**config.mk**
```make
export PLATFORM = ihp-sg13g2
export DESIGN_NAME = lookup_arbiter
export DESIGN_NICKNAME = d
export VERILOG_FILES = /design/src/rtl/lookup_arbiter.sv
export SDC_FILE = /design/constraint.sdc
export NUM_CORES = 1
export LEC_CHECK = 0
export ABC_AREA = 1
export BUFFER_PORTS_ARGS = -buffer_cell sg13g2_buf_2
export CAP_MARGIN = 10
export CORE_MARGIN = 22
export CORE_UTILIZATION = 40
export DETAILED_ROUTE_END_ITERATION = 10
export HOLD_SLACK_MARGIN = 0.03
export PLACE_DENSITY = 0.72
export SLEW_MARGIN = 0
export SYNTH_ARGS = -nofsm -noshare
export SYNTH_HDL_FRONTEND = slang
export SYNTH_SLANG_ARGS = --single-unit
```
**constraint.sdc**
```tcl
create_clock -name switch_clk -period 1 [get_ports switch_clk]
set_input_delay 0.2 -clock switch_clk [delete_from_list [all_inputs] [get_ports switch_clk]]
set_output_delay 0.2 -clock switch_clk [all_outputs]
set_load 0.02 [all_outputs]
```
**src/rtl/lookup_arbiter.sv**
```systemverilog
`default_nettype none
//------------------------------------------------------------------------------
// lookup_arbiter : round-robin arbiter that hands one RX port's MAC pair at a
//                  time to the lookup/learn engine and tracks completion.
// Revision       : 1.0
//------------------------------------------------------------------------------
module lookup_arbiter #(
  parameter int NUM_PORTS      = 4,
  parameter int TIMEOUT_CYCLES = 64
) (
  input  logic                              switch_clk,
  input  logic                              switch_rst_n,
  input  logic [NUM_PORTS-1:0]              req_valid_i,
  input  logic [NUM_PORTS-1:0][47:0]        req_dst_mac_i,
  input  logic [NUM_PORTS-1:0][47:0]        req_src_mac_i,
  output logic [NUM_PORTS-1:0]              req_ready_o,
  output logic                              lu_valid_o,
  output logic [47:0]                       lu_dst_mac_o,
  output logic [47:0]                       lu_src_mac_o,
  output logic [$clog2(NUM_PORTS)-1:0]      lu_port_o,
  input  logic                              lu_ready_i,
  input  logic                              lu_done_i,
  output logic [NUM_PORTS-1:0]              grant_o,
  output logic                              lu_timeout_o
);

  localparam int                   PW         = $clog2(NUM_PORTS);
  localparam int                   CW         = $clog2(TIMEOUT_CYCLES);
  localparam logic [CW-1:0]        C_CNT_LAST = CW'(TIMEOUT_CYCLES - 1);
  localparam logic [NUM_PORTS-1:0] C_ONE      = NUM_PORTS'(1);

  typedef enum logic [1:0] {
    ST_IDLE      = 2'd0,
    ST_ISSUE     = 2'd1,
    ST_WAIT_DONE = 2'd2
  } state_t;

  state_t              r_state;
  logic [PW-1:0]       r_last_grant;
  logic [CW-1:0]       r_cnt;

  logic                w_any;
  logic [PW-1:0]       w_sel;
  logic [NUM_PORTS-1:0] w_sel_oh;

  // Two passes: lowest requester above last_grant wins, otherwise wrap to the lowest overall.
  always_comb begin
    w_any = 1'b0;
    w_sel = '0;
    for (int i = NUM_PORTS - 1; i >= 0; i--) begin
      if (req_valid_i[i] && (PW'(i) > r_last_grant)) begin
        w_any = 1'b1;
        w_sel = PW'(i);
      end
    end
    if (!w_any) begin
      for (int i = NUM_PORTS - 1; i >= 0; i--) begin
        if (req_valid_i[i]) begin
          w_any = 1'b1;
          w_sel = PW'(i);
        end
      end
    end
  end

  assign w_sel_oh    = C_ONE << w_sel;
  assign req_ready_o = (switch_rst_n && (r_state == ST_IDLE) && w_any) ? w_sel_oh : '0;

  always_ff @(posedge switch_clk or negedge switch_rst_n) begin
    if (!switch_rst_n) begin
      r_state      <= ST_IDLE;
      r_last_grant <= PW'(NUM_PORTS - 1);
      r_cnt        <= '0;
      lu_valid_o   <= 1'b0;
      lu_timeout_o <= 1'b0;
      grant_o      <= '0;
      lu_dst_mac_o <= '0;
      lu_src_mac_o <= '0;
      lu_port_o    <= '0;
    end else begin
      lu_timeout_o <= 1'b0;
      case (r_state)
        ST_IDLE: begin
          if (w_any) begin
            lu_dst_mac_o <= req_dst_mac_i[w_sel];
            lu_src_mac_o <= req_src_mac_i[w_sel];
            lu_port_o    <= w_sel;
            r_last_grant <= w_sel;
            grant_o      <= w_sel_oh;
            lu_valid_o   <= 1'b1;
            r_state      <= ST_ISSUE;
          end
        end
        ST_ISSUE: begin
          if (lu_ready_i) begin
            lu_valid_o <= 1'b0;
            r_cnt      <= '0;
            r_state    <= ST_WAIT_DONE;
          end
        end
        ST_WAIT_DONE: begin
          // Completion takes precedence over a coincident timeout.
          if (lu_done_i) begin
            grant_o <= '0;
            r_state <= ST_IDLE;
          end else if (r_cnt == C_CNT_LAST) begin
            grant_o      <= '0;
            lu_timeout_o <= 1'b1;
            r_state      <= ST_IDLE;
          end else begin
            r_cnt <= r_cnt + 1'b1;
          end
        end
        default: begin
          grant_o    <= '0;
          lu_valid_o <= 1'b0;
          r_state    <= ST_IDLE;
        end
      endcase
    end
  end

endmodule
`default_nettype wire

```
==> out/metrics.csv, run 1 <==
stage,metric,value,unit
detailed_routing,DRC,0,
global_route,GRT busiest layer,Metal2,
yosys,"Primary FF master, synth",dfrbpq_1,
yosys,Yosys reg bits,114,
yosys,Avg Inst Size Synth,11.9,um2
global_route,Metal2 Usage GRT,28.6,%
floorplanning,Row Count,53,
setup_path,Reg2Reg Setup Slack,-0.47,ns
yosys,most area-hungry cell type in the Yosys netlist,dfrbpq_1,
timing,RSZ-0062 raised after global routing,yes,
finish,Layout area overhead,57.5,%
placement,Post-Place Cells,2063,
run_status,status,"complete, but fails checks",
detailed_routing,vias per inst,5.48,
cts,clk slew on worst S/H paths,0.02,ns
yosys,Yosys top cell area share,33.7,%
hold_path,Hold Crit Start,lu_ready_i,
yosys,Post-Syn Instances,1388,
timing,Worst Tran Pin Value,0.173,ns
setup_path,launching element type of the critical path,flop,
timing,max-fanout violation count,1,
cts,Clock Sinks,114,
timing,final worst slack,-0.533,ns
pwr,Peak VDD IR,51600,uV
yosys,Mapped Area,16600,um2
timing,Period minus WS final,1.53,ns
yosys,library cells used by synthesis,22,
yosys,ranking of synthesized cells by area,"dfrbpq_1 (34%), nand3_1 (16%), nor2_1 (14%), nand2_1 (9.6%), buf_8 (5.7%)",
pwr,total power draw,0.0361,W
setup_path,critical path data arrival time,1.33,ns
run_status,violated checks,"max-fanout violations, negative setup slack",
finish,fin nets,2549,
timing,Final period util,153,%
pwr,Leakage,1150,nW
pwr,Int Power,0.0236,W
floorplanning,Die X,248,um
pwr,Seq pwr share,27.8,%
setup_path,R2R Path End,grant_o[3],
timing,clk_skew,0.00855,ns
detailed_routing,TritonRoute pass-1 iters,5,
placement,Placed Area,22900,um2
timing,max_slew headroom,93.1,%
global_route,largest net degree at the start of global routing,17,
yosys,most frequent cell after synthesis,nor2_1,
pwr,PwrDens,1380,nW/um2
global_route,Total GRT Usage,12.5,%
global_route,gr ovfl total,0,
detailed_routing,DRT iter0 DRCs,685,
global_route,Metal4 Usage GRT,0.823,%
detailed_routing,detailed-route wire length per cell,27.5,um
timing,Fmax,0.652,GHz
placement,pre-CTS setup slack,-0.513,ns
yosys,synth warn,1,
yosys,top cells by instance count after synthesis,"nor2_1 (329), nand3_1 (293), nand2_1 (219)",
global_route,wire length of the first global-routing pass,86900,um
detailed_routing,post-route ant nets,0,
placement,IO buf count,499,
floorplanning,I/O pins,500,
setup_path,critical path required time,0.80,ns
global_route,number of global-route vias before repair,12000,
cts,Num CTS Buffers,49,
finish,Final Cell Area,26100,um2
cts,Clk Tree Root Cell,buf_8,
floorplanning,DIE AREA,61300,um2
pwr,combinational power share,53.7,%
finish,Post-Layout Cell Count,2169,
setup_path,CP endpoint kind,primary output,
global_route,grt Metal3 use,21.3,%
setup_path,"Max FO, Critical Path",5,
floorplanning,Core ar.,40800,um2
global_route,initial antenna violation count,0,
pwr,Clock Power Share,18.5,%
placement,Final GP Congestion,0.659,
setup_path,crit path capture,req_ready_o[2],
setup_path,reg2reg path depth,15,
timing,endpoints failing setup,112,
cts,CTS tree,built,
floorplanning,Die Span Y,248,um
job,max-cap viol count,0,
cts,H-tree level count,5,
cts,Longest Clk Path Bufs,3,
floorplanning,# Taps,0,
pwr,switching power share of the total,34.7,%
yosys,register area share after synthesis,33.7,%
pwr,switching pwr,0.0125,W
setup_path,CP Class,reg2out,
floorplanning,starting density of the core,40.7,%
yosys,syn nets,1780,
finish,share of cells above drive strength 1,39.6,%
cts,Worst-Skew Late Latency,0.37,ns
timing,fin. max-slew vios,0,
setup_path,Critical Path Source,r_last_grant[1],
timing,final hold vios,0,
detailed_routing,final WL,59800,um
finish,n_diodes,0,
setup_path,FF-to-FF Start,r_last_grant[1],
placement,final HPWL from detailed placement,49100,um
hold_path,hold crit path type,in2reg,
detailed_routing,Via Count,11900,
-- area by class of cell --
type	count	area, um2
Fill cell	2163	14700
Timing Repair Buffer	829	9290
Multi-Input combinational cell	1050	9040
Sequential cell	114	5590
Clock buffer	49	1500
Inverter	113	619
Clock inverter	14	76.2
-- power by group through the flow --
| stage | logic [W] | registers (W) | clock network, W |
|---|---|---|---|
| 2_1_floorplan | 0.00919 | 0.0111 | 0 |
| 3_3_place_gp | 0.0168 | 0.0100 | 0 |
| 6_report | 0.0194 | 0.0100 | 0.00668 |
| 5_1_grt | 0.0210 | 0.0102 | 0.00702 |
| 3_5_place_dp | 0.0171 | 0.0100 | 0 |
| 4_1_cts | 0.0189 | 0.0100 | 0.00674 |
-- logic make-up after synthesis --
group	synth area share, %
AOI/OAI and AO/OA	1.10
and+or+nand+nor	51.1
DFF	33.7
buffers and inverters	14.2
-- critical path, cell delays in order (launching register included) --
cell      delay [ns]
dfrbpq_2        0.21
nand3_1         0.10
buf_4           0.10
nand2_2         0.05
nand3_1         0.14
buf_8           0.13
buf_16          0.07
nand2_2         0.04
nor2_2          0.05
buf_8           0.08
-- stage by stage --
stage / util [%] / TNS, ns / hold WS [ns]
2_1_floorplan: - / -6.00 / 0.259
3_3_place_gp: 56.2 / -39.18 / 0.279
3_5_place_dp: 56.3 / -43.31 / 0.281
4_1_cts: 63.1 / -36.07 / 0.0489
5_1_grt: 64.0 / -53.60 / 0.0536
6_report: 64.0 / -40.16 / 0.0679
-- cells in the final DEF, fill, tap and decap left out --
cell type        n
a21oi_2          1
buf_4           41
a21oi_1          5
a21o_1           3
dfrbpq_1       110
nor2b_2         21
nor2b_1         19
nor3_2          26
buf_2          554
nand2_1        202
inv_1          125
nand3b_1         2
dlygate4sd3_1    1
buf_8          118
nor3_1          76
buf_1          133
nor4_2           1
nor2_2          37
nor2_1         294
o21ai_1         10
buf_16          31
nand2_2         23
nand2b_1        37
nand3_1        293
dfrbpq_2         4
inv_2            2
-- worst min-delay path by stage --
stage                    to  slack [ns]  cells past startpoint
4_1_cts          r_state[0]        0.05                      3
2_1_floorplan  lu_timeout_o        0.26                      1
3_3_place_gp   lu_port_o[1]        0.28                      2
5_1_grt          r_state[0]        0.05                      3
6_report         r_state[0]        0.07                      3
3_5_place_dp   lu_port_o[0]        0.28                      2
-- metal layers --
metal,share of wire [%],vias to the layer above,wire length (um)
Metal1,-,6068,-
Metal2,47,5397,28200
Metal3,48,408,28700
Metal4,4.8,8,2850
Metal5,0.092,-,55
-- flip-flops by register name (all words and copies together), names as in the netlist --
signal,cells
r_state,2
lu_port_o,2
lu_valid_o,1
r_last_grant,2
r_cnt,6
lu_timeout_o,1
grant_o,4
lu_src_mac_o,48
lu_dst_mac_o,48
-- timing repair --
item / 4_1_cts / 5_1_grt
gates cloned: 0 / 0
pin swaps: 60 / 20
setup buffers: 45 / 10
endpoints found under the setup margin: 114 / 116
hold buffers: 1 / 0
resized for setup: 127 / 56
hold endpoints to repair: 1 / 0
No activity file was read; power rests on OpenSTA's default activity.
==> run 2: changes to the inputs <==
- GPL_ROUTABILITY_DRIVEN: unset -> 0
- PLACE_DENSITY: 0.72 -> 0.78
==> out/metrics.csv, run 2 (synthesized netlist as in run 1, its figures left out) <==
stage,metric,value,unit
cts,Num CTS Buffers,49,
floorplanning,# Taps,0,
floorplanning,Die Span Y,248,um
run_status,violated checks,"max-fanout violations, negative setup slack",
cts,Longest Clk Path Bufs,3,
finish,biggest regs,"lu_dst_mac_o (48), lu_src_mac_o (48), r_cnt (6)",
pwr,Peak VDD IR,15800,uV
global_route,number of global-route vias before repair,12000,
detailed_routing,detailed-route wire length per cell,29.2,um
timing,Final period util,159,%
setup_path,critical path data arrival time,1.85,ns
detailed_routing,Metal4 WL post-DR,3580,um
timing,max-fanout violation count,1,
global_route,initial antenna violation count,0,
hold_path,hold crit path type,in2reg,
timing,final worst slack,-0.590,ns
timing,RSZ-0062 raised after global routing,yes,
cts,Worst-Skew Late Latency,0.38,ns
run_status,status,"complete, but fails checks",
global_route,gr ovfl total,0,
floorplanning,Die X,248,um
timing,fin. max-slew vios,0,
finish,Fillers,1908,
cts,CTS tree,built,
finish,n_diodes,0,
detailed_routing,final WL,63600,um
timing,WHS,0.0686,ns
pwr,switching pwr,0.0135,W
finish,fin nets,2559,
setup_path,launching element type of the critical path,flop,
pwr,PwrDens,1390,nW/um2
global_route,largest net degree at the start of global routing,17,
setup_path,CP endpoint kind,flop,
finish,most frequent cells in the layout,"buf_2 (545), nand3_1 (293), nor2_1 (235), nand2_1 (162), buf_8 (133)",
floorplanning,Core ar.,40800,um2
timing,Fmax,0.629,GHz
floorplanning,starting density of the core,40.7,%
finish,Final Cell Area,27600,um2
detailed_routing,vias per inst,5.68,
floorplanning,I/O pins,500,
floorplanning,Row Count,53,
finish,"most common cell after layout, fill and taps aside",buf_2,
placement,final HPWL from detailed placement,49500,um
detailed_routing,Metal2 WL,32200,um
pwr,Clock Power Share,17.6,%
setup_path,Reg2Reg Setup Slack,-0.59,ns
cts,Clk Tree Root Cell,buf_8,
detailed_routing,WL Metal3,27700,um
placement,Placed Area,23100,um2
setup_path,"Max FO, Critical Path",8,
cts,H-tree level count,5,
finish,Post-Layout Cell Count,2179,
job,max-cap viol count,0,
pwr,Seq pwr share,26.1,%
pwr,Leakage,1120,nW
timing,clk_skew,0.0143,ns
placement,IO buf count,499,
finish,share of cells above drive strength 1,46.6,%
setup_path,critical path required time,1.26,ns
timing,max_slew headroom,91.2,%
timing,Worst Tran Pin Value,0.220,ns
global_route,wire length of the first global-routing pass,90100,um
detailed_routing,post-route ant nets,0,
setup_path,CP Class,reg2reg,
cts,clk slew on worst S/H paths,0.03,ns
pwr,combinational power share,56.3,%
detailed_routing,TritonRoute pass-1 iters,5,
floorplanning,DIE AREA,61300,um2
timing,endpoints failing setup,109,
detailed_routing,DRC,0,
finish,Layout area overhead,66.4,%
detailed_routing,DRT iter0 DRCs,898,
timing,Period minus WS final,1.59,ns
pwr,Int Power,0.0249,W
timing,final hold vios,0,
placement,Post-Place Cells,2068,
cts,Clock Sinks,114,
pwr,switching power share of the total,35.2,%
global_route,Total GRT Usage,13.0,%
detailed_routing,Via Count,12400,
## run 2: path summary, 6_finish.rpt
path / to / depth (start not counted) / from
max in group asynchronous: lu_src_mac_o[24] / 4 / switch_rst_n
min reg2reg: lu_port_o[1] / 2 / lu_port_o[1]
min: r_state[0] / 3 / lu_ready_i
max reg2reg: lu_src_mac_o[36] / 18 / r_last_grant[1]
max: lu_src_mac_o[36] / 18 / r_last_grant[1]
min in group asynchronous: grant_o[2] / 1 / switch_rst_n
## run 2: cell type report
class / count / area, um2 / area share [%]
Inverter: 113 / 619 / 2.24
Multi-Input combinational cell: 1050 / 9670 / 35.0
Sequential cell: 114 / 5590 / 20.3
Clock buffer: 49 / 1500 / 5.45
Clock inverter: 14 / 76.2 / 0.276
Timing Repair Buffer: 839 / 10100 / 36.7
## run 2: repair_timing
action	CTS	global route
setup buffers	42	24
endpoints found under the setup margin	110	115
gates resized for setup	267	119
pin swaps	60	69
hold buffers	1	0
hold endpoints to repair	1	0
cloned	0	0
## run 2: critical path: stages, from the launching register on
cell and delay [ns]:
dfrbpq_2 0.20, nor2_2 0.08, nor2_2 0.06, buf_2 0.08
nor2_2 0.06, nand2_2 0.10, buf_16 0.10, buf_1 0.07
buf_8 0.08, buf_8 0.08, buf_16 0.08, buf_16 0.07
buf_16 0.07, buf_1 0.08, nor3_2 0.08, nor2_1 0.05
nand2_1 0.04, nor2_1 0.04, nor2_1 0.05
## run 2: power by group through the flow
stage          sequential [W]  clock [W]  combinational, W
2_1_floorplan          0.0111          0           0.00919
3_3_place_gp           0.0100          0            0.0167
3_5_place_dp           0.0100          0            0.0172
4_1_cts                0.0100    0.00678            0.0205
5_1_grt                0.0102    0.00706            0.0232
6_report               0.0100    0.00676            0.0217
## run 2: stage by stage
stage	total power (W)	setup TNS, ns	worst slack, ns	util, %
final	0.0385	-51.97	-0.590	67.7
after CTS	0.0373	-44.45	-0.557	66.3
after detailed placement	0.0272	-75.53	-0.852	56.6
after global routing	0.0405	-63.57	-0.679	67.7
after floorplan	0.0203	-6.00	-0.106	-
after global placement	0.0267	-41.67	-0.436	56.5
## run 2: metal layers
metal | vias up | share of wire [%] | track usage, %
Metal5 | - | 0.086 | 0
Metal3 | 552 | 44 | 20.3
Metal2 | 5722 | 51 | 32.0
Metal1 | 6100 | - | -
Metal4 | 4 | 5.6 | 0.844
==> run 3: changes to the inputs <==
- MAX_ROUTING_LAYER: unset -> Metal4
==> out/metrics.csv, run 3 (synthesized netlist as in run 1, its figures left out) <==
stage,metric,value,unit
placement,final HPWL from detailed placement,49500,um
floorplanning,Die X,248,um
global_route,largest net degree at the start of global routing,17,
cts,clk slew on worst S/H paths,0.02,ns
detailed_routing,detailed-route wire length per cell,29.3,um
detailed_routing,post-route ant nets,0,
setup_path,launching element type of the critical path,flop,
timing,max_slew headroom,91.3,%
timing,Final period util,160,%
hold_path,hold crit path type,in2reg,
setup_path,CP endpoint kind,flop,
cts,CTS tree,built,
cts,Num CTS Buffers,49,
floorplanning,starting density of the core,40.7,%
timing,Worst Tran Pin Value,0.218,ns
timing,endpoints failing setup,108,
detailed_routing,final WL,64000,um
timing,max-fanout violation count,1,
floorplanning,DIE AREA,61300,um2
finish,final core occ,68.2,%
timing,final worst slack,-0.604,ns
pwr,Peak VDD IR,24800,uV
detailed_routing,TritonRoute pass-1 iters,5,
setup_path,Most common cell on crit path,buf_16,
cts,Clock Sinks,114,
setup_path,crit path capture,lu_dst_mac_o[41],
finish,Final Cell Area,27800,um2
setup_path,critical path required time,1.23,ns
job,max-cap viol count,0,
finish,n_diodes,0,
cts,Worst-Skew Late Latency,0.37,ns
floorplanning,Core ar.,40800,um2
detailed_routing,DRT iter0 DRCs,869,
global_route,number of global-route vias before repair,12100,
global_route,Total GRT Usage,17.9,%
global_route,initial antenna violation count,0,
detailed_routing,vias per inst,5.66,
setup_path,"Largest stage delay, worst path",0.20,ns
finish,multi-input logic area,9670,um2
detailed_routing,DRC,0,
finish,share of cells above drive strength 1,47.3,%
placement,Placed Area,23100,um2
floorplanning,Die Span Y,248,um
finish,fin nets,2560,
detailed_routing,Via Count,12300,
finish,biggest regs,"lu_dst_mac_o (48), lu_src_mac_o (48), r_cnt (6)",
global_route,wire length of the first global-routing pass,90400,um
placement,IO buf count,499,
finish,Layout area overhead,67.7,%
setup_path,reg2reg path depth,17,
timing,Period minus WS final,1.60,ns
finish,Fillers,1879,
run_status,violated checks,"max-fanout violations, negative setup slack",
cts,Clk Tree Root Cell,buf_8,
setup_path,FF-to-FF Start,r_last_grant[1],
setup_path,R2R Path End,lu_dst_mac_o[41],
cts,H-tree level count,5,
pwr,PwrDens,1400,nW/um2
setup_path,CP Class,reg2reg,
floorplanning,I/O pins,500,
global_route,gr ovfl total,0,
setup_path,crit-path cells,nor2_2 > nor2_2 > buf_2 > nor2_2 > nand2_2 > buf_16 > buf_16 > buf_16 > buf_2 > buf_16 > buf_16 > buf_16 > nor3_2 > nor2_2 > nand2_2 > nor2_2 > nor2_1,
finish,most frequent cells in the layout,"buf_2 (551), nand3_1 (293), nor2_1 (222), nand2_1 (158), buf_8 (129)",
setup_path,Critical Path Source,r_last_grant[1],
timing,fin. max-slew vios,0,
finish,Sequential Area,5590,um2
timing,clk_skew,0.00776,ns
run_status,status,"complete, but fails checks",
floorplanning,# Taps,0,
pwr,Leakage,1120,nW
setup_path,"slowest stage cell, crit path",dfrbpq_2,
setup_path,Reg2Reg Setup Slack,-0.60,ns
floorplanning,Row Count,53,
cts,Longest Clk Path Bufs,3,
setup_path,"Max FO, Critical Path",5,
timing,RSZ-0062 raised after global routing,yes,
timing,Fmax,0.624,GHz
timing,final hold vios,0,
setup_path,critical path data arrival time,1.84,ns
finish,"most common cell after layout, fill and taps aside",buf_2,
run 3: per-stage QoR:
step | worst slack [ns] | hold slack, ns | setup TNS [ns] | std cells | power, W
after floorplan | -0.106 | 0.259 | -6.00 | 1388 | 0.0203
after global placement | -0.436 | 0.275 | -41.67 | 2061 | 0.0267
after detailed placement | -0.852 | 0.284 | -75.53 | 2068 | 0.0272
after CTS | -0.557 | 0.0571 | -44.45 | 2168 | 0.0373
after global routing | -0.686 | 0.0797 | -59.15 | 2180 | 0.0409
final | -0.604 | 0.0689 | -48.29 | 2180 | 0.0389
run 3: worst min-delay path by stage:
| stage | start | to | cells after the start |
|---|---|---|---|
| final | lu_ready_i | r_state[0] | 3 |
| after detailed placement | grant_o[1] | grant_o[1] | 2 |
| after floorplan | lu_done_i | lu_timeout_o | 1 |
| after global placement | lu_port_o[1] | lu_port_o[1] | 2 |
| after CTS | lu_ready_i | r_state[0] | 3 |
| after global routing | lu_ready_i | r_state[0] | 3 |
run 3: layer usage:
layer | GRT usage, % | share of wire (%) | wire length [um]
Metal5 | - | 0 | 0
Metal4 | 0.937 | 6.1 | 3890
Metal3 | 20.5 | 44 | 28000
Metal2 | 31.6 | 50 | 32100
run 3: cell type report:
type | instances | share of cell area, %
Clock buffer | 49 | 5.41
Clock inverter | 14 | 0.274
Inverter | 113 | 2.22
Multi-Input combinational cell | 1050 | 34.8
Sequential cell | 114 | 20.1
Timing Repair Buffer | 840 | 37.2
run 3: power breakdown:
part           total [W]  internal (W)  switching (W)
clock network    0.00673       0.00478        0.00196
logic             0.0222        0.0112         0.0109
registers         0.0101       0.00930       0.000751
run 3: repair_timing:
| item | in CTS | in global routing |
|---|---|---|
| hold endpoints to repair | 1 | 0 |
| cloned | 0 | 0 |
| resized for setup | 267 | 143 |
| endpoints found under the setup margin | 110 | 115 |
| pin swaps | 60 | 80 |
| hold buffers | 1 | 0 |
| setup buffers | 42 | 26 |
run 3: worst max-delay path, delay by kind of cell, from the launching register on:
kind	cells	cell delay (ns)
AND/OR/NAND/NOR	9	0.64
buffers and inverters	8	0.62
flip-flops	1	0.20
